This design was run with a modified .lib file in place of the original IHP SG13G2 PDK's. Gate delays, capacitances and power were changed (see the excerpt below), so these are not the results of the original IHP SG13G2. The PDK's .lef, .gds and wire RC files are unchanged.

--- src/rtl/cc_frame_sequencer_pkg.sv ---
// Shared definitions for the connected-components frame sequencer:
// bus widths used by the labeler interface and the sequencer state encoding.
package cc_frame_sequencer_pkg;

  // Label / object-table index width.
  localparam int WORD_SIZE = 10;
  // Coordinate width; holds every column/row index plus the HEIGHT pad row.
  localparam int LOC_SIZE  = 10;
  // Object area width; large enough for a full-frame blob.
  localparam int OBJ_WIDTH = 20;

  typedef enum logic [2:0] {
    IDLE  = 3'd0,
    SCAN  = 3'd1,
    DRAIN = 3'd2,
    ISSUE = 3'd3,
    EVAL  = 3'd4,
    EMIT  = 3'd5,
    DONE  = 3'd6
  } seq_state_e;

endpackage

--- src/rtl/cc_frame_sequencer_raster.sv ---
// cc_raster_counter: raster x/y generator shared by the scan and drain phases.
// x advances on 'advance' and wraps at WIDTH-1; y increments on a wrap only
// while 'row_en' is high, so the drain phase can park y on the pad row.
module cc_raster_counter
  import cc_frame_sequencer_pkg::*;
#(
  parameter int WIDTH = 640
) (
  input  logic                clk,
  input  logic                reset_n,
  input  logic                clear,
  input  logic                advance,
  input  logic                row_en,
  output logic [LOC_SIZE-1:0] x,
  output logic [LOC_SIZE-1:0] y
);

  localparam logic [LOC_SIZE-1:0] X_LAST = LOC_SIZE'(WIDTH - 1);

  // Column/row registers: equality compare at the row end, never overflow.
  always_ff @(posedge clk) begin
    if (!reset_n) begin
      x <= '0;
      y <= '0;
    end else if (clear) begin
      x <= '0;
      y <= '0;
    end else if (advance) begin
      if (x == X_LAST) begin
        x <= '0;
        if (row_en) begin
          y <= y + LOC_SIZE'(1);
        end else begin
          y <= y;
        end
      end else begin
        x <= x + LOC_SIZE'(1);
      end
    end else begin
      x <= x;
      y <= y;
    end
  end

endmodule

--- src/rtl/cc_frame_sequencer.sv ---
// cc_frame_sequencer: frame-level controller for the connected-components
// labeler. Streams a frame into the labeler, pads DRAIN_CYC cycles so the
// pipeline and merge stacks empty, then walks the object table and emits one
// centroid record per surviving object on a valid/ready port.
// Optional build macro CC_MIN_AREA_EN adds a min_area input; objects smaller
// than min_area are suppressed along with merged-away (zero-area) labels.
module cc_frame_sequencer
  import cc_frame_sequencer_pkg::*;
#(
  parameter int WIDTH     = 640,
  parameter int HEIGHT    = 480,
  parameter int DRAIN_CYC = 260,
  parameter int RD_LAT    = 1
) (
  input  logic                 clk,
  input  logic                 reset_n,
  input  logic                 start,
  input  logic                 pix_valid,
  output logic                 pix_ready,
  output logic                 en,
  output logic                 pad,
  output logic [LOC_SIZE-1:0]  x,
  output logic [LOC_SIZE-1:0]  y,
  input  logic [WORD_SIZE-1:0] num_labels,
  output logic [WORD_SIZE-1:0] obj_id,
  input  logic [OBJ_WIDTH-1:0] obj_area,
  input  logic [LOC_SIZE-1:0]  obj_x,
  input  logic [LOC_SIZE-1:0]  obj_y,
`ifdef CC_MIN_AREA_EN
  input  logic [OBJ_WIDTH-1:0] min_area,
`endif
  output logic                 res_valid,
  input  logic                 res_ready,
  output logic [WORD_SIZE-1:0] res_id,
  output logic [LOC_SIZE-1:0]  res_x,
  output logic [LOC_SIZE-1:0]  res_y,
  output logic                 busy,
  output logic                 frame_done
);

  localparam int RDW = (RD_LAT < 1) ? 1 : $clog2(RD_LAT + 1);
  localparam logic [LOC_SIZE-1:0] X_LAST  = LOC_SIZE'(WIDTH - 1);
  localparam logic [LOC_SIZE-1:0] Y_LAST  = LOC_SIZE'(HEIGHT - 1);
  localparam logic [LOC_SIZE-1:0] D_LAST  = LOC_SIZE'(DRAIN_CYC - 1);
  localparam logic [RDW-1:0]      RD_LAST = RDW'(RD_LAT);

  seq_state_e state, state_next;

  logic [WORD_SIZE-1:0] k;
  logic [WORD_SIZE-1:0] n_snap;
  logic [LOC_SIZE-1:0]  drain_cnt;
  logic [RDW-1:0]       rd_cnt;
  logic [OBJ_WIDTH-1:0] cap_area;
  logic [LOC_SIZE-1:0]  cap_x;
  logic [LOC_SIZE-1:0]  cap_y;

  logic clear_raster, adv_raster, row_en;
  logic capture, load_res, k_inc;
  logic pix_last, drain_last, rd_done, k_last, few_labels, skip;

  assign pix_last   = pix_valid && (x == X_LAST) && (y == Y_LAST);
  assign drain_last = (drain_cnt == D_LAST);
  assign rd_done    = (rd_cnt == RD_LAST);
  assign k_last     = (k == (n_snap - WORD_SIZE'(1)));
  assign few_labels = (n_snap <= WORD_SIZE'(1));

`ifdef CC_MIN_AREA_EN
  assign skip = (cap_area == OBJ_WIDTH'(0)) || (cap_area < min_area);
`else
  assign skip = (cap_area == OBJ_WIDTH'(0));
`endif

  cc_raster_counter #(
    .WIDTH (WIDTH)
  ) u_raster (
    .clk     (clk),
    .reset_n (reset_n),
    .clear   (clear_raster),
    .advance (adv_raster),
    .row_en  (row_en),
    .x       (x),
    .y       (y)
  );

  // State register.
  always_ff @(posedge clk) begin
    if (!reset_n) begin
      state <= IDLE;
    end else begin
      state <= state_next;
    end
  end

  // Next-state and per-cycle datapath strobes.
  always_comb begin
    state_next   = state;
    clear_raster = 1'b0;
    adv_raster   = 1'b0;
    row_en       = 1'b0;
    capture      = 1'b0;
    load_res     = 1'b0;
    k_inc        = 1'b0;
    case (state)
      IDLE: begin
        if (start) begin
          clear_raster = 1'b1;
          state_next   = SCAN;
        end else begin
          state_next = IDLE;
        end
      end
      SCAN: begin
        adv_raster = pix_valid;
        row_en     = 1'b1;
        if (pix_last) begin
          state_next = DRAIN;
        end else begin
          state_next = SCAN;
        end
      end
      DRAIN: begin
        // y stays on the pad row while x keeps sweeping.
        adv_raster = 1'b1;
        if (drain_last) begin
          state_next = ISSUE;
        end else begin
          state_next = DRAIN;
        end
      end
      ISSUE: begin
        if (few_labels) begin
          state_next = DONE;
        end else if (rd_done) begin
          capture    = 1'b1;
          state_next = EVAL;
        end else begin
          state_next = ISSUE;
        end
      end
      EVAL: begin
        if (skip) begin
          if (k_last) begin
            state_next = DONE;
          end else begin
            k_inc      = 1'b1;
            state_next = ISSUE;
          end
        end else begin
          load_res   = 1'b1;
          state_next = EMIT;
        end
      end
      EMIT: begin
        if (res_ready) begin
          if (k_last) begin
            state_next = DONE;
          end else begin
            k_inc      = 1'b1;
            state_next = ISSUE;
          end
        end else begin
          state_next = EMIT;
        end
      end
      DONE: begin
        state_next = IDLE;
      end
      default: begin
        state_next = IDLE;
      end
    endcase
  end

  // Phase counters, label snapshot, object index and record registers.
  always_ff @(posedge clk) begin
    if (!reset_n) begin
      k         <= WORD_SIZE'(1);
      n_snap    <= '0;
      drain_cnt <= '0;
      rd_cnt    <= '0;
      cap_area  <= '0;
      cap_x     <= '0;
      cap_y     <= '0;
      res_id    <= '0;
      res_x     <= '0;
      res_y     <= '0;
    end else begin
      drain_cnt <= (state == DRAIN) ? drain_cnt + LOC_SIZE'(1) : LOC_SIZE'(0);
      rd_cnt    <= (state == ISSUE) ? rd_cnt + RDW'(1) : RDW'(0);
      // Label count is frozen on the first drain cycle.
      if ((state == DRAIN) && (drain_cnt == LOC_SIZE'(0))) begin
        n_snap <= num_labels;
      end else begin
        n_snap <= n_snap;
      end
      if (clear_raster) begin
        k <= WORD_SIZE'(1);
      end else if (k_inc) begin
        k <= k + WORD_SIZE'(1);
      end else begin
        k <= k;
      end
      if (capture) begin
        cap_area <= obj_area;
        cap_x    <= obj_x;
        cap_y    <= obj_y;
      end else begin
        cap_area <= cap_area;
        cap_x    <= cap_x;
        cap_y    <= cap_y;
      end
      if (load_res) begin
        res_id <= k;
        res_x  <= cap_x;
        res_y  <= cap_y;
      end else begin
        res_id <= res_id;
        res_x  <= res_x;
        res_y  <= res_y;
      end
    end
  end

  // Outputs decode the registered state; en also follows the live pixel handshake.
  assign pix_ready  = (state == SCAN);
  assign pad        = (state == DRAIN);
  assign en         = ((state == SCAN) && pix_valid) || (state == DRAIN);
  assign obj_id     = k;
  assign res_valid  = (state == EMIT);
  assign busy       = (state != IDLE);
  assign frame_done = (state == DONE);

endmodule

--- config.mk ---
export PLATFORM = ihp-sg13g2
export DESIGN_NAME = cc_frame_sequencer
export DESIGN_NICKNAME = d
export VERILOG_FILES = /design/src/rtl/cc_frame_sequencer_pkg.sv /design/src/rtl/cc_frame_sequencer_raster.sv /design/src/rtl/cc_frame_sequencer.sv
export SDC_FILE = /design/constraint.sdc
export NUM_CORES = 1
export LEC_CHECK = 0
export ABC_AREA = 1
export ABC_CLOCK_PERIOD_IN_PS = 2200
export BUFFER_PORTS_ARGS = -buffer_cell sg13g2_buf_1
export CORE_ASPECT_RATIO = 1.75
export CORE_MARGIN = 22
export CORE_UTILIZATION = 55
export CTS_BUF_LIST = sg13g2_buf_16
export DETAILED_ROUTE_END_ITERATION = 10
export HOLD_SLACK_MARGIN = 0.12
export LIB_FILES = /design/modified/sg13g2_stdcell_typ_1p20V_25C.lib
export PLACE_DENSITY = 0.85
export SYNTH_ARGS = -nofsm -noshare
export SYNTH_HDL_FRONTEND = slang
export SYNTH_HIERARCHICAL = 1
export SYNTH_SLANG_ARGS = --single-unit
--- constraint.sdc ---
create_clock -name clk -period 2.2 [get_ports clk]
set_input_delay 0.11 -clock clk [delete_from_list [all_inputs] [get_ports clk]]
set_output_delay 0.11 -clock clk [all_outputs]
set_load 0.01 [all_outputs]
--- ihp-sg13g2_excerpts/config.mk ---
# Excerpt of ihp-sg13g2/config.mk
# The design's config.mk overrides what is set with ?=.
export DONT_USE_CELLS += \
sg13g2_lgcp_1 \
sg13g2_sighold \
sg13g2_slgcp_1 \
sg13g2_dfrbp_2
export IO_PLACER_V ?= Metal2
export IO_PLACER_H ?= Metal3
export MIN_ROUTING_LAYER    ?= Metal2
export MAX_ROUTING_LAYER    ?= Metal5
--- ihp-sg13g2_excerpts/tech.lef ---
# Excerpt of ihp-sg13g2/lef/sg13g2_tech.lef
LAYER Metal1
  TYPE ROUTING ;
  DIRECTION HORIZONTAL ;
  PITCH 0.42 ;
  WIDTH 0.16 ;
END Metal1
LAYER Metal2
  TYPE ROUTING ;
  DIRECTION VERTICAL ;
  PITCH 0.48 ;
  WIDTH 0.20 ;
END Metal2
LAYER Metal3
  TYPE ROUTING ;
  DIRECTION HORIZONTAL ;
  PITCH 0.42 ;
  WIDTH 0.20 ;
END Metal3
LAYER Metal4
  TYPE ROUTING ;
  DIRECTION VERTICAL ;
  PITCH 0.48 ;
  WIDTH 0.20 ;
END Metal4
LAYER Metal5
  TYPE ROUTING ;
  DIRECTION HORIZONTAL ;
  PITCH 0.42 ;
  WIDTH 0.20 ;
END Metal5
# Excerpt of ihp-sg13g2/lef/sg13g2_stdcell.lef
SITE CoreSite
  CLASS CORE ;
  SIZE 0.48 BY 3.78 ;
END CoreSite
--- ihp-sg13g2_excerpts/setRC.tcl ---
# Excerpt of ihp-sg13g2/setRC.tcl
# kohm/um and pF/um, for estimates until the routed wires are extracted.
set_layer_rc -layer Metal2 -resistance 2.53519E-03 -capacitance 1.69121E-04
set_layer_rc -layer Metal3 -resistance 1.54329E-03 -capacitance 1.82832E-04
set_layer_rc -layer Metal4 -resistance 6.31424E-04 -capacitance 1.66454E-04
set_layer_rc -layer Metal5 -resistance 6.84051E-04 -capacitance 8.57431E-05
set_wire_rc -signal -resistance 2.07259E-03 -capacitance 1.73072E-04
set_wire_rc -clock -resistance 2.48603E-03 -capacitance 1.44812E-04
--- ihp-sg13g2_excerpts/modified/cells.lib ---
/* modified .lib (not the original values) */
/* An excerpt, not the whole library; the values are the modified ones that the flow read. Cells:
   for some kinds of gate, the type with the most total area after synthesis of the first run. Some
   cells of the worst setup path after layout of the first run are included. Delay tables are given
   for some arcs of that path, cut to the rows and columns near its slews and loads. Of an arc's
   conditions, only those that set its delay on the path are kept. Further tables are examples, with
   their first few index points only. Everything else is left out. */
/* /design/modified/sg13g2_stdcell_typ_1p20V_25C.lib (modified) */
library (sg13g2_stdcell_typ_1p20V_25C) {
  delay_model : table_lookup;
  capacitive_load_unit (1,pf);
  leakage_power_unit : "1pW";
  time_unit : "1ns";
  voltage_unit : "1V";
  nom_voltage : 1.2;
  power_lut_template (POWER_7x7ds1) {
    variable_1 : input_transition_time;
    variable_2 : total_output_net_capacitance;
  }
  lu_table_template (TIMING_DELAY_7x7ds1) {
    variable_1 : input_net_transition;
    variable_2 : total_output_net_capacitance;
  }
  power_lut_template (passive_POWER_7x1ds1) {
    variable_1 : input_transition_time;
  }
  cell (sg13g2_a21oi_1) {
    area : 9.072;
    cell_leakage_power : 65.2519;
    pin (Y) {
      direction : "output";
      function : "!((A1*A2)+B1)";
      max_capacitance : 0.3;
    }
    pin (A1) {
      direction : "input";
      capacitance : 0.00204947;
    }
    pin (A2) {
      direction : "input";
      capacitance : 0.00207365;
    }
    pin (B1) {
      direction : "input";
      capacitance : 0.00195724;
    }
  }
  cell (sg13g2_a21oi_2) {
    area : 14.5152;
    pin (Y) {
      direction : "output";
      function : "!((A1*A2)+B1)";
      max_capacitance : 0.6;
      timing () {
        related_pin : "A2";
        timing_sense : negative_unate;
        timing_type : combinational;
        cell_rise (TIMING_DELAY_7x7ds1) {
          index_1 ("0.0186, 0.0966, 0.174");
          index_2 ("0.001, 0.0468, 0.078");
          values ( \
            "0.0515054, 0.18758, 0.278814", \
            "0.0793341, 0.221045, 0.312406", \
            "0.0954805, 0.249158, 0.341454" \
          );
        }
      }
    }
    pin (A1) {
      direction : "input";
      capacitance : 0.00395287;
    }
    pin (A2) {
      direction : "input";
      capacitance : 0.00413459;
    }
    pin (B1) {
      direction : "input";
      capacitance : 0.00383527;
    }
  }
  cell (sg13g2_and3_1) {
    area : 12.7008;
    cell_leakage_power : 76.2642;
    pin (X) {
      direction : "output";
      function : "(A*B*C)";
      max_capacitance : 0.3;
      timing () {
        related_pin : "A";
        timing_sense : positive_unate;
        timing_type : combinational;
        cell_rise (TIMING_DELAY_7x7ds1) {
          index_1 ("0.0186, 0.0966, 0.174");
          index_2 ("0.001, 0.0234");
          values ( \
            "0.133952, 0.246607", \
            "0.181333, 0.294749", \
            "0.215825, 0.331528" \
          );
        }
      }
    }
    pin (A) {
      direction : "input";
      capacitance : 0.00223143;
    }
    pin (B) {
      direction : "input";
      capacitance : 0.00221268;
    }
    pin (C) {
      direction : "input";
      capacitance : 0.00221978;
    }
  }
  cell (sg13g2_buf_2) {
    area : 9.072;
    pin (X) {
      direction : "output";
      function : "A";
      max_capacitance : 0.6;
      timing () {
        related_pin : "A";
        timing_sense : positive_unate;
        timing_type : combinational;
        cell_fall (TIMING_DELAY_7x7ds1) {
          index_1 ("0.174, 0.3294");
          index_2 ("0.001, 0.0468");
          values ( \
            "0.208433, 0.31976", \
            "0.266314, 0.385825" \
          );
        }
      }
    }
    pin (A) {
      direction : "input";
      capacitance : 0.00193825;
    }
  }
  cell (sg13g2_buf_8) {
    area : 23.5872;
    cell_leakage_power : 581.86;
    pin (X) {
      direction : "output";
      function : "A";
      max_capacitance : 2.4;
    }
    pin (A) {
      direction : "input";
      capacitance : 0.00633868;
    }
  }
  cell (sg13g2_dfrbpq_1) {
    area : 48.9888;
    cell_leakage_power : 362.466;
    pin (Q) {
      direction : "output";
      function : "IQ";
      max_capacitance : 0.3;
      timing () {
        related_pin : "CLK";
        timing_sense : non_unate;
        timing_type : rising_edge;
        cell_fall (TIMING_DELAY_7x7ds1) {
          index_1 ("0.0186, 0.0966");
          index_2 ("0.001, 0.0234");
          values ( \
            "0.23297, 0.315768", \
            "0.28976, 0.372748" \
          );
        }
      }
    }
    pin (CLK) {
      direction : "input";
      capacitance : 0.00282507;
      internal_power () {
        rise_power (passive_POWER_7x1ds1) {
          index_1 ("0.0186, 0.0966, 0.174");
          values ( \
            "0.00850604, 0.00820859, 0.00822891" \
          );
        }
      }
    }
    pin (D) {
      direction : "input";
      capacitance : 0.00144801;
    }
    pin (RESET_B) {
      direction : "input";
      capacitance : 0.00518839;
    }
    ff (IQ,IQN) {
      clear : "RESET_B'";
      clocked_on : "CLK";
      next_state : "D";
    }
  }
  cell (sg13g2_inv_1) {
    area : 5.4432;
    cell_leakage_power : 45.9923;
    pin (Y) {
      direction : "output";
      function : "!(A)";
      max_capacitance : 0.3;
      timing () {
        related_pin : "A";
        timing_sense : negative_unate;
        timing_type : combinational;
        cell_rise (TIMING_DELAY_7x7ds1) {
          index_1 ("0.0186, 0.0966");
          index_2 ("0.001, 0.0234");
          values ( \
            "0.0236494, 0.0976314", \
            "0.0458084, 0.146486" \
          );
        }
      }
    }
    pin (A) {
      direction : "input";
      capacitance : 0.00246601;
    }
  }
  cell (sg13g2_nand2_1) {
    area : 7.2576;
    pin (Y) {
      direction : "output";
      function : "!(A*B)";
      max_capacitance : 0.3;
      timing () {
        related_pin : "A";
        timing_sense : negative_unate;
        timing_type : combinational;
        cell_fall (TIMING_DELAY_7x7ds1) {
          index_1 ("0.0186, 0.0966, 0.174");
          index_2 ("0.001, 0.0234");
          values ( \
            "0.0521583, 0.214766", \
            "0.091571, 0.286486", \
            "0.113787, 0.348073" \
          );
        }
      }
    }
    pin (A) {
      direction : "input";
      capacitance : 0.00202015;
    }
    pin (B) {
      direction : "input";
      capacitance : 0.00208468;
    }
  }
  cell (sg13g2_nand2_2) {
    area : 10.8864;
    cell_leakage_power : 85.1154;
    pin (Y) {
      direction : "output";
      function : "!(A*B)";
      max_capacitance : 0.6;
    }
    pin (A) {
      direction : "input";
      capacitance : 0.00391413;
    }
    pin (B) {
      direction : "input";
      capacitance : 0.00399919;
    }
  }
  cell (sg13g2_nor2_1) {
    area : 7.2576;
    cell_leakage_power : 75.4604;
    pin (Y) {
      direction : "output";
      function : "!(A+B)";
      max_capacitance : 0.3;
      internal_power () {
        related_pin : "B";
        rise_power (POWER_7x7ds1) {
          index_1 ("0.0186, 0.0966, 0.174");
          index_2 ("0.001, 0.0234, 0.039");
          values ( \
            "0.00236173, 0.00280347, 0.00280612", \
            "0.00227354, 0.00253567, 0.00257322", \
            "0.00243646, 0.00251228, 0.00253241" \
          );
        }
      }
    }
    pin (A) {
      direction : "input";
      capacitance : 0.00294946;
    }
    pin (B) {
      direction : "input";
      capacitance : 0.00283149;
    }
  }
  cell (sg13g2_nor2_2) {
    area : 10.8864;
    pin (Y) {
      direction : "output";
      function : "!(A+B)";
      max_capacitance : 0.3;
      timing () {
        related_pin : "B";
        timing_sense : negative_unate;
        timing_type : combinational;
        cell_rise (TIMING_DELAY_7x7ds1) {
          index_1 ("0.0186, 0.0966");
          index_2 ("0.001, 0.0234");
          values ( \
            "0.0400686, 0.128119", \
            "0.0665445, 0.171882" \
          );
        }
      }
    }
    pin (A) {
      direction : "input";
      capacitance : 0.00562922;
    }
    pin (B) {
      direction : "input";
      capacitance : 0.00543619;
    }
  }
  cell (sg13g2_o21ai_1) {
    area : 9.072;
    cell_leakage_power : 138.038;
    pin (Y) {
      direction : "output";
      function : "!((A1+A2)*B1)";
      max_capacitance : 0.3;
      timing () {
        related_pin : "A1";
        timing_sense : negative_unate;
        timing_type : combinational;
        cell_rise (TIMING_DELAY_7x7ds1) {
          index_1 ("0.0186, 0.0966");
          index_2 ("0.001, 0.0234, 0.039");
          values ( \
            "0.098257, 0.328732, 0.486546", \
            "0.140162, 0.376367, 0.534598" \
          );
        }
      }
    }
    pin (A1) {
      direction : "input";
      capacitance : 0.00256238;
    }
    pin (A2) {
      direction : "input";
      capacitance : 0.00253886;
    }
    pin (B1) {
      direction : "input";
      capacitance : 0.00243932;
    }
  }
  cell (sg13g2_or2_1) {
    area : 9.072;
    cell_leakage_power : 96.5118;
    pin (X) {
      direction : "output";
      function : "(A+B)";
      max_capacitance : 0.3;
      timing () {
        related_pin : "A";
        timing_sense : positive_unate;
        timing_type : combinational;
        cell_rise (TIMING_DELAY_7x7ds1) {
          index_1 ("0.0186, 0.0966, 0.174");
          index_2 ("0.001, 0.0234");
          values ( \
            "0.0963871, 0.209203", \
            "0.159937, 0.273648", \
            "0.20092, 0.316117" \
          );
        }
      }
    }
    pin (A) {
      direction : "input";
      capacitance : 0.00241938;
    }
    pin (B) {
      direction : "input";
      capacitance : 0.00225118;
    }
  }
  cell (sg13g2_tiehi) {
    area : 7.2576;
    cell_leakage_power : 58.6468;
    pin (L_HI) {
      direction : "output";
      function : "1";
    }
  }
  cell (sg13g2_xnor2_1) {
    area : 14.5152;
    cell_leakage_power : 216.191;
    pin (Y) {
      direction : "output";
      function : "!(A^B)";
      max_capacitance : 0.3;
      timing () {
        related_pin : "B";
        timing_sense : positive_unate;
        timing_type : combinational;
        when : "A";
        cell_rise (TIMING_DELAY_7x7ds1) {
          index_1 ("0.0186, 0.0966, 0.174");
          index_2 ("0.001, 0.0234, 0.039");
          values ( \
            "0.0748791, 0.148386, 0.195474", \
            "0.110364, 0.185528, 0.233055", \
            "0.133847, 0.209994, 0.257749" \
          );
        }
      }
      internal_power () {
        related_pin : "B";
        rise_power (POWER_7x7ds1) {
          index_1 ("0.0186, 0.0966");
          index_2 ("0.001, 0.0234, 0.039");
          values ( \
            "0.00572736, 0.00570355, 0.00557361", \
            "0.00548458, 0.00559809, 0.0055705" \
          );
        }
      }
    }
    pin (A) {
      direction : "input";
      capacitance : 0.00387904;
    }
    pin (B) {
      direction : "input";
      capacitance : 0.00351093;
    }
  }
}
(results with the modified .lib)
-- After elaboration in Yosys (flattened, before gate mapping)
Cells that the tools add are included.
- register bits: 124
- output and inout bits: 66
- word-level logic and storage cells: 67
- $add $sub $neg: 6
- $lt $le $gt $ge: 1
- equality and inequality tests: 10
- multiplexer cells: 23
- bitwise gates (word level): 1
- reduce and logical (&&, ||, !) cells: 13
- operators with widths (kind ; count):
    adder 10 x 1 -> 10 bit (second input constant) ; 4
    equality test 10 x 9 -> 1 bit (second input constant) ; 2
    zero test 20 bit ; 1
    case mux 3 bit (6 select lines) ; 1
    2-to-1 mux 3 bit ; 5
    2-to-1 mux 1 bit ; 13
    equality test 10 bit ; 1
    equality test 10 bit (second input constant) ; 1
    less-or-equal comparator 10 x 1 -> 1 bit (second input constant) ; 1
    zero test 10 bit ; 1
    2-to-1 mux 10 bit ; 1
    subtractor 10 x 1 -> 10 bit (second input constant) ; 1
    equality test 3 bit (second input constant) ; 3
    equality test 3 x 2 -> 1 bit (second input constant) ; 2
    logical AND 1 bit ; 4
    case mux 1 bit (2 select lines) ; 2
    AND reduction 2 bit ; 2
    equality test 3 x 1 -> 1 bit (second input constant) ; 1
    zero test 3 bit ; 1
    AND reduction 3 bit ; 1
    nonzero test 3 bit ; 1
    2-to-1 mux 2 bit ; 1
    OR reduction 2 bit ; 1
    adder 1 bit (second input constant) ; 1
    other kinds (2) ; 2

-- Longest topological paths before layout
Gate-level depths: netlist of the first run.
- depth in word-level cells: 5
- gate-level depth with buffers: 15

-- Cells and area by module
Netlist of the first run, hierarchy kept.
- by module, submodules not included (module ; instances ; cells an instance ; area an instance (um^2) ; seq. area each (um^2)):
    cc_frame_sequencer ; 1 ; 618 ; 10102.5 ; 5094.8
    cc_raster_counter ; 1 ; 133 ; 1943.2 ; 979.8

-- Worst setup path after synthesis of the first run
No wires, ideal clock.
- path type: reg2reg
- from: register k[1] (netlist: obj_id[1])
- to: register k[1] (netlist: obj_id[1])
- library setup time: 186 ps
- arrival: 1734 ps
- path slack: 280 ps
- stages on the path, launching flop included: 15
- cell sequence: dfrbpq_1 > buf_8 > xnor2_1 > nand2_1 > o21ai_1 > nand2_2 > nor2_2 > nand2_2 > nor3_1 > a21oi_2 > buf_8 > buf_16 > nor2b_1 > inv_1 > a21oi_2
- longest elaborated chain between the ends: 4
- RTL lines (element ; line ; RTL):
    start: declaration ; cc_frame_sequencer.sv:49 ; logic [WORD_SIZE-1:0] k;
    start signal: assignment ; cc_frame_sequencer.sv:199 ; k <= k + WORD_SIZE'(1);
    start signal: assignment ; cc_frame_sequencer.sv:201 ; k <= k;
    equality test 10 bit ; cc_frame_sequencer.sv:64 ; assign k_last = (k == (n_snap - WORD_SIZE'(1)));
    2-to-1 mux 1 bit ; cc_frame_sequencer.sv:142, cc_frame_sequencer.sv:155 ;
    2-to-1 mux 1 bit, on equally long branches ; cc_frame_sequencer.sv:154, cc_frame_sequencer.sv:141 ;
    case mux 1 bit (2 select lines) ; cc_frame_sequencer.sv:103 ; case (state)
Parallel ways exist; a longest one is shown, timed or not.
A chain may end at the register's enable or synchronous reset.

-- Worst setup path in the final report of the first run
- from: register n_snap[2]
- to: register k[0] (netlist: obj_id[0])
- longest elaborated chain between the ends: 5
- RTL lines (element ; line ; RTL):
    start: declaration ; cc_frame_sequencer.sv:50 ; logic [WORD_SIZE-1:0] n_snap;
    start signal: assignment ; cc_frame_sequencer.sv:192 ; n_snap <= num_labels;
    start signal: assignment ; cc_frame_sequencer.sv:194 ; n_snap <= n_snap;
    subtractor 10 x 1 -> 10 bit * ; cc_frame_sequencer.sv:64 ;
    equality test 10 bit * ; cc_frame_sequencer.sv:64 ;
    2-to-1 mux 1 bit * ; cc_frame_sequencer.sv:142, cc_frame_sequencer.sv:155 ;
    2-to-1 mux 1 bit, on equally long branches ; cc_frame_sequencer.sv:154, cc_frame_sequencer.sv:141 ;
    case mux 1 bit (2 select lines) * ; cc_frame_sequencer.sv:103 ;
Mark *: on every way between the ends. The rest lies on a longest branch, timed or not.

-- Cells and area after synthesis of the first run, for the excerpt's cell types
- cells by type (cell type ; count ; total area (um^2)):
    dfrbpq_1 ; 124 ; 6074.6
    nor2_1 ; 179 ; 1299.1
    nor2_2 ; 50 ; 544.3
    xnor2_1 ; 30 ; 435.5
    inv_1 ; 69 ; 375.6
    a21oi_1 ; 37 ; 335.7
    buf_8 ; 11 ; 259.5
    nand2_2 ; 20 ; 217.7
    a21oi_2 ; 11 ; 159.7
    nand2_1 ; 22 ; 159.7
    buf_2 ; 5 ; 45.4
    o21ai_1 ; 2 ; 18.1
    tiehi ; 2 ; 14.5
    and3_1 ; 1 ; 12.7
    or2_1 ; 1 ; 9.1
    types not in the excerpt (17) ; 187 ; 2084.7
    all cells ; 751 ; 12045.7

-- Cell delays on the worst setup path of the routed design of the first run
Loads are pin plus wire capacitance. Wire resistance can move a delay away from a plain table lookup.
- path type: reg2reg
- launch clock arrival: 0.4888 ns
- arcs (cell type ; pins ; edges ; input wire delay (ns) ; input transition (ns) ; load (pF) ; arc delay (ns) ; output arrival (ns)):
    dfrbpq_1 ; CLK to Q ; rise to fall ; 0.0000 ; 0.0367 ; 0.0101 ; 0.2797 ; 0.7686
    nor2_2 ; B to Y ; fall to rise ; 0.0001 ; 0.0598 ; 0.0136 ; 0.1086 ; 0.8773
    nand3_1 ; B to Y ; rise to fall ; 0.0003 ; 0.0991 ; 0.0124 ; 0.2651 ; 1.1426
    buf_2 ; A to X ; fall to fall ; 0.0001 ; 0.2188 ; 0.0107 ; 0.2492 ; 1.3919
    buf_1 ; A to X ; fall to fall ; 0.0002 ; 0.0625 ; 0.0075 ; 0.1504 ; 1.5425
    nor3_2 ; C to Y ; fall to rise ; 0.0001 ; 0.0575 ; 0.0042 ; 0.0934 ; 1.6360
    xnor2_1 ; B to Y ; rise to rise ; 0.0000 ; 0.0888 ; 0.0054 ; 0.1214 ; 1.7574
    xnor2_1 ; B to Y ; rise to rise ; 0.0000 ; 0.0904 ; 0.0068 ; 0.1270 ; 1.8846
    nor2_1 ; B to Y ; rise to fall ; 0.0000 ; 0.1095 ; 0.0046 ; 0.0748 ; 1.9594
    a21oi_2 ; A2 to Y ; fall to rise ; 0.0000 ; 0.0486 ; 0.0452 ; 0.1951 ; 2.1545
    buf_8 ; A to X ; rise to rise ; 0.0003 ; 0.2262 ; 0.0099 ; 0.2303 ; 2.3852
    xnor2_1 ; B to Y ; rise to rise ; 0.0001 ; 0.0497 ; 0.0032 ; 0.0964 ; 2.4817
    nand2_1 ; A to Y ; rise to fall ; 0.0000 ; 0.0729 ; 0.0021 ; 0.0886 ; 2.5704
- arrival: 2.5704 ns
- data required time: 2.4949 ns
- path slack: -0.0755 ns

(results with the modified .lib)
==> results.json, run 1 <==
{
  "start_util_pct": 56.1,
  "power_density_nw_per_um2": 317,
  "r2r_cells": 12,
  "fin_crit_sh_pct": 103,
  "ioPinCount": 121,
  "worstReg2RegStart": "n_snap[2]",
  "wl_per_cell_um": 24.4,
  "crit_chain": "nor2_2, nand3_1, buf_2, buf_1, nor3_2, xnor2_1, xnor2_1, nor2_1, a21oi_2, buf_8, xnor2_1, nand2_1",
  "top_usage_layer": "Metal2",
  "ant_nets": 0,
  "post_drt_via_cell_ratio": 5.35,
  "seq_area_frac_synth_pct": 50.4,
  "fin_skew_ns": 0.0120,
  "setup_viol": 10,
  "muxShareOfSynthArea_pct": 0,
  "fin_crit_ns": 2.28,
  "numCtsBuffers": 49,
  "r2r-end": "obj_id[0]",
  "status": "complete, but fails checks",
  "setup_slack_ns": -0.0755,
  "wirelength_um": 28100,
  "synth_comb_area_leader": "simple AND/OR/NAND/NOR gates",
  "syn2layout_area_growth_pct": 45.2,
  "final_max_slew_viol_count": 0,
  "ctsHtreeMaxLevel": 5,
  "cp.arrival_ns": 2.57,
  "gp_congestion": 0.544,
  "dpl_cell_area_um2": 13900,
  "nFillCells": 739,
  "crit_path_max_incr_delay_ns": 0.28,
  "drc": 0,
  "port_buffers": 120,
  "internal_power_w": 0.00453,
  "dp_hpwl_um": 18000,
  "netlist_area_um2": 12000,
  "hold_slack_ns": 0.212,
  "ys_types": 32,
  "synth_cells": 751,
  "path_max_fanout": 5,
  "synth_xor_area_share_pct": 3.74,
  "tritoncts": "built",
  "rows": 51,
  "seqPwrFrac_pct": 42.3,
  "hold_start": "start",
  "hold_path_end": "obj_id[0]",
  "synth_compound_gate_area_share_pct": 4.44,
  "p_comb_share_pct": 2.7,
  "tightest_slew_ns": 0.387,
  "drv_fanout": 1,
  "critPathSlowestCell": "dfrbpq_1",
  "final_cell_count_no_fill": 1151,
  "fmax_mhz": 439,
  "utilization_pct": 81.5,
  "cts_buffer_depth": 3,
  "metal3_usage_pct": 13.2,
  "antennaDiodeCount": 0,
  "required_ns": 2.49,
  "vias": 6162,
  "regToRegSetupSlack_ns": -0.08,
  "synthSimpleGateAreaFrac_pct": 33.6,
  "grt_pass1_vias": 6107,
  "die_x_um": 156,
  "syn_avg_cell_area_um2": 16.0,
  "synth_seq_cells": 124,
  "n_tap_cell": 0,
  "clkSinkCount": 124,
  "core-area_um2": 21500,
  "die-area_um2": 37400,
  "synthFlopType": "dfrbpq_1",
  "ir_drop_v": 0.00960,
  "chipHeight_um": 240,
  "pre_cts_slack_ns": -0.0276,
  "clk_latency_ns": 0.50,
  "cp-start-kind": "flop",
  "maxCapViolations": 0,
  "leakagePower_nw": 374,
  "final_area_um2": 17500,
  "hold_viol": 0,
  "pwr-share-clk_pct": 55.0,
  "swShare_pct": 18.3,
  "slew_headroom_pct": 84.6,
  "critical_path_class": "flop to flop",
  "drive_gt1_share_pct": 22.0,
  "ys_warn_count": 4,
  "min_path_cells": 4,
  "use_metal2_pct": 28.6,
  "worstSetupStartpoint": "n_snap[2]",
  "grtUsageTotal_pct": 10.1,
  "drt-initial-drc-count": 427,
  "dr.pass1.iters": 5,
  "p_switching_w": 0.00101,
  "dpl.cell_count": 1038,
  "worst_setup_path_end_kind": "flop",
  "antenna_found_initial": 0,
  "rsz0062_at_grt": "yes",
  "grt_first_pass_wirelength_um": 42300,
  "grt.overflow.total": 0,
  "cts-root-buf": "buf_16",
  "grt_max_degree": 17,
  "critPathMostFrequentCell": "xnor2_1",
  "metal4_usage_pct": 0.387,
  "hp-class": "primary input to flop",
  "nets": 1204,
  "path_clk_slew_ns": 0.04,
  "violations": "fanout limit, setup timing"
}
## metrics by stage
stage	setup TNS [ns]	power [W]
after floorplan	0	0.00243
after detailed placement	-0.0424	0.00247
final	-0.427	0.00554
after global placement	0	0.00247
after global routing	-2.42	0.00568
after CTS	0	0.00552
## power by group through the flow
stage | combinational (W) | sequential, W | clock, W
6_report | 0.000148 | 0.00234 | 0.00305
5_1_grt | 0.000165 | 0.00234 | 0.00317
4_1_cts | 0.000132 | 0.00234 | 0.00305
3_5_place_dp | 0.0000934 | 0.00237 | 0
3_3_place_gp | 0.0000932 | 0.00237 | 0
2_1_floorplan | 0.0000576 | 0.00237 | 0
## worst max path at each step
stage	to	slack, ns
2_1_floorplan	obj_id[1]	0.28
3_3_place_gp	obj_id[6]	0.02
3_5_place_dp	cap_area[18]	-0.03
4_1_cts	cap_area[5]	0.02
5_1_grt	obj_id[0]	-0.17
6_report	obj_id[0]	-0.08
## metal layers
layer	share of wire (%)	wire length (um)	vias up
Metal5	0	0	-
Metal4	6.6	1850	0
Metal3	36	10100	281
Metal2	58	16200	2712
Metal1	-	-	3169
## registers in the layout, indices dropped and copies added, names as in the netlist, 3 cells and up
register,flops
drain_cnt,10
u_raster/y,10
cap_x,10
cap_y,10
cap_area,20
res_x,10
res_y,10
obj_id,10
state,3
res_id,10
u_raster/x,10
n_snap,10
## layout make-up
type,count,area [um2],share of cell area (%)
sequential,124,6070,34.7
clock buffer,49,2220,12.7
tie,124,900,5.15
timing repair buffer,260,2650,15.2
clock inverter,4,21.8,0.124
multi-input combinational,514,5160,29.5
inverter,76,457,2.61
## timing repair
action                     4_1_cts  5_1_grt
hold buffers                    52        0
setup endpoints to repair       31       81
setup buffers                    4        4
hold endpoints to repair        55        0
gates resized for setup         13       69
pin swaps                        4       17
## critical path: cells and delay by family (launching register included)
| family | cells | cell delay [ns] |
|---|---|---|
| and+or+nand+nor | 5 | 0.63 |
| buffers and inverters | 3 | 0.63 |
| xor gates and xnor gates | 3 | 0.35 |
| DFF | 1 | 0.28 |
| AOI/OAI and AO/OA | 1 | 0.20 |
## logic make-up (layout without fill, tap and decap cells)
family,after synthesis,count (layout)
AND/OR/NAND/NOR,431,431
flip-flops,124,124
buffers and inverters,111,389
AO/OA/AOI/OAI,52,52
XOR/XNOR,31,31
other,2,124
## synthesized netlist by cell type, types with 8 or more instances
| library cell | instances | area [um2] |
|---|---|---|
| nor4_1 | 8 | 87.1 |
| nor3_2 | 45 | 735 |
| nand2_2 | 20 | 218 |
| nand2_1 | 22 | 160 |
| a21oi_2 | 11 | 160 |
| buf_1 | 17 | 123 |
| inv_1 | 69 | 376 |
| xnor2_1 | 30 | 435 |
| buf_8 | 11 | 259 |
| a21oi_1 | 37 | 336 |
| nor2_2 | 50 | 544 |
| dfrbpq_1 | 124 | 6070 |
| nor2b_1 | 20 | 181 |
| nand3_1 | 9 | 81.6 |
| nor3_1 | 69 | 626 |
| nor2_1 | 179 | 1300 |
## placed cells by master, fill, tap and decap left out, types with 2 or more instances in the layout
cell type / Yosys / routed
o21ai_1: 2 / 2
dfrbpq_1: 124 / 124
buf_4: 1 / 6
nor4_2: 1 / 3
tiehi: 2 / 124
nor2_2: 50 / 63
nand4_1: 3 / 3
inv_1: 69 / 64
inv_2: 5 / 14
nor3_1: 69 / 66
nor3_2: 45 / 48
nor2b_2: 2 / 4
nor2_1: 179 / 166
buf_8: 11 / 14
buf_1: 17 / 176
a21oi_1: 37 / 32
xnor2_1: 30 / 30
buf_16: 1 / 49
buf_2: 5 / 12
nand2_2: 20 / 21
a22oi_1: 2 / 2
nor2b_1: 20 / 18
nand2_1: 22 / 21
nand3_1: 9 / 9
nor4_1: 8 / 6
dlygate4sd3_1: 0 / 52
a21oi_2: 11 / 16
(Power assumes the default switching activity.)
==> run 2, diff against run 1 <==
--- a/config.mk
+++ b/config.mk
@@ -11,7 +11,6 @@
 export CORE_ASPECT_RATIO = 1.75
 export CORE_MARGIN = 22
 export CORE_UTILIZATION = 55
-export CTS_BUF_LIST = sg13g2_buf_16
 export DETAILED_ROUTE_END_ITERATION = 10
 export HOLD_SLACK_MARGIN = 0.12
 export LIB_FILES = /design/modified/sg13g2_stdcell_typ_1p20V_25C.lib
(results with the modified .lib)
==> run 2 against run 1 <==
The run ends with fanout limit unresolved. Die area unchanged. Hold slack better by 0.21 ns. First-iteration DRC count shrank 22%. Setup slack gained 0.094 ns. Clock power fell by 27%. Final cell count up 0.26%. Critical path type unchanged.
==> results.json, run 2 (synthesis gave the netlist of run 1 again) <==
{
  "min_path_cells": 4,
  "numCtsBuffers": 49,
  "regMostFlops": "cap_area",
  "final_max_slew_viol_count": 0,
  "layout_commonest_cell": "buf_1",
  "violations": "fanout limit",
  "grt_first_pass_wirelength_um": 40900,
  "p_switching_w": 0.000851,
  "drc": 0,
  "pwr-share-clk_pct": 47.3,
  "slew_headroom_pct": 86.3,
  "power_w": 0.00472,
  "pre_cts_slack_ns": -0.0276,
  "gp_congestion": 0.544,
  "hold_slack_ns": 0.420,
  "drt-initial-drc-count": 334,
  "r2r_cells": 11,
  "wirelength_um": 26100,
  "dp_hpwl_um": 18000,
  "vias": 5978,
  "r2r-end": "obj_id[0]",
  "hold_start": "num_labels[0]",
  "die-area_um2": 37400,
  "rows": 51,
  "port_buffers": 120,
  "wl_metal3_um": 9690,
  "status": "complete, but fails checks",
  "path_max_fanout": 5,
  "drv_fanout": 1,
  "dpl.cell_count": 1038,
  "tightest_slew_ns": 0.344,
  "post_drt_via_cell_ratio": 5.18,
  "clkSinkCount": 124,
  "cp-start-kind": "flop",
  "start_util_pct": 56.1,
  "antenna_found_initial": 0,
  "regToRegSetupSlack_ns": 0.02,
  "fmax_mhz": 458,
  "hold_path_end": "n_snap[0]",
  "grt.overflow.total": 0,
  "maxCapViolations": 0,
  "seqPwrFrac_pct": 49.6,
  "syn2layout_area_growth_pct": 39.4,
  "cp.arrival_ns": 2.62,
  "die_x_um": 156,
  "worstReg2RegStart": "n_snap[3]",
  "rsz0062_at_grt": "yes",
  "worst_setup_path_end_kind": "flop",
  "fin_crit_sh_pct": 99.2,
  "path_buf_inv": 2,
  "drive_gt1_share_pct": 21.9,
  "ir_drop_v": 0.00513,
  "chipHeight_um": 240,
  "path_clk_slew_ns": 0.04,
  "setup_viol": 0,
  "setup_slack_ns": 0.0187,
  "hold_viol": 0,
  "crit_path_max_incr_delay_ns": 0.28,
  "ctsHtreeMaxLevel": 5,
  "cts-root-buf": "buf_8",
  "grtUsageTotal_pct": 9.68,
  "leakagePower_nw": 392,
  "fin_setup_tns_ns": 0,
  "internal_power_w": 0.00387,
  "wl_metal4_um": 928,
  "p_comb_share_pct": 3.1,
  "required_ns": 2.63,
  "critical_path_class": "flop to flop",
  "largest_register_ffs": 20,
  "nets": 1207,
  "swShare_pct": 18.0,
  "ioPinCount": 121,
  "wl_per_cell_um": 22.6,
  "cts_buffer_depth": 3,
  "crit_chain": "nor2_2, nand3_1, buf_2, nor2_2, xnor2_1, xnor2_1, nor3_2, a21oi_2, buf_8, xnor2_1, nand2_1",
  "final_cell_count_no_fill": 1154,
  "antennaDiodeCount": 0,
  "dr.pass1.iters": 5,
  "ant_nets": 0,
  "core-area_um2": 21500,
  "critPathSlowestCell": "dfrbpq_1",
  "fin_crit_ns": 2.18,
  "hp-class": "primary input to flop",
  "tritoncts": "built",
  "path_delay_family": "simple AND/OR/NAND/NOR gates",
  "critPathMostFrequentCell": "xnor2_1",
  "grt_pass1_vias": 6082,
  "n_tap_cell": 0,
  "grt_max_degree": 17,
  "wl_metal2_um": 15500,
  "power_density_nw_per_um2": 281,
  "layout_common_cells": "buf_1 (174), nor2_1 (166), tiehi (124)",
  "clk_latency_ns": 0.63,
  "fin_skew_ns": 0.0115
}
[run 2: changes by cell type in the layout (fill, tap and decap cells not counted), sizes merged]
cell	previous run	this run
dlygate4sd3	52	54
inv	80	76
buf	257	262
[run 2: repair_timing]
item	CTS	global route
setup endpoints to repair	26	81
resized for setup	8	64
pin swaps	3	14
gates cloned	0	0
hold buffers	54	0
setup buffers	4	5
endpoints found under the hold margin	64	0
[run 2: per-stage QoR]
step           cell area (um2)  utilization [%]
6_report                 16800             78.2
5_1_grt                  16800             78.2
4_1_cts                  16400             76.5
3_5_place_dp             13900             64.8
3_3_place_gp             13900             64.8
2_1_floorplan            12900                -
[run 2: routing by layer]
layer	up-vias	GRT usage, %	part of all wire [%]
Metal4	2	0.194	3.6
Metal3	161	12.9	37
Metal5	-	0	0.046
Metal1	3177	-	-
Metal2	2638	27.3	59
[run 2: power by group through the flow]
stage          sequential, W  combinational, W  clock [W]
2_1_floorplan        0.00237         0.0000576          0
3_3_place_gp         0.00237         0.0000932          0
3_5_place_dp         0.00237         0.0000934          0
4_1_cts              0.00234          0.000133    0.00225
5_1_grt              0.00234          0.000163    0.00236
6_report             0.00234          0.000146    0.00223
[run 2: worst min-delay path, stage by stage]
cell and delay [ns]:
dlygate4sd3_1 0.61, buf_1 0.13, nor2_1 0.08, nor3_1 0.06
[run 2: worst max-delay path by stage]
stage | to | from | slack (ns) | depth (start not counted)
floorplan | obj_id[1] | obj_id[1] | 0.28 | 14
global placement | obj_id[6] | n_snap[0] | 0.02 | 12
detailed placement | cap_area[18] | n_snap[4] | -0.03 | 12
CTS | res_x[8] | cap_area[17] | 0.004 | 8
global route | obj_id[0] | n_snap[3] | -0.11 | 11
finish | obj_id[0] | n_snap[3] | 0.02 | 11
[run 2: layout make-up]
cell class,count,area (um2)
sequential,124,6080
multi-input combinational,514,5130
fill,827,4680
timing repair buffer,263,2670
clock buffer,53,1560
tie,124,900
inverter,76,452
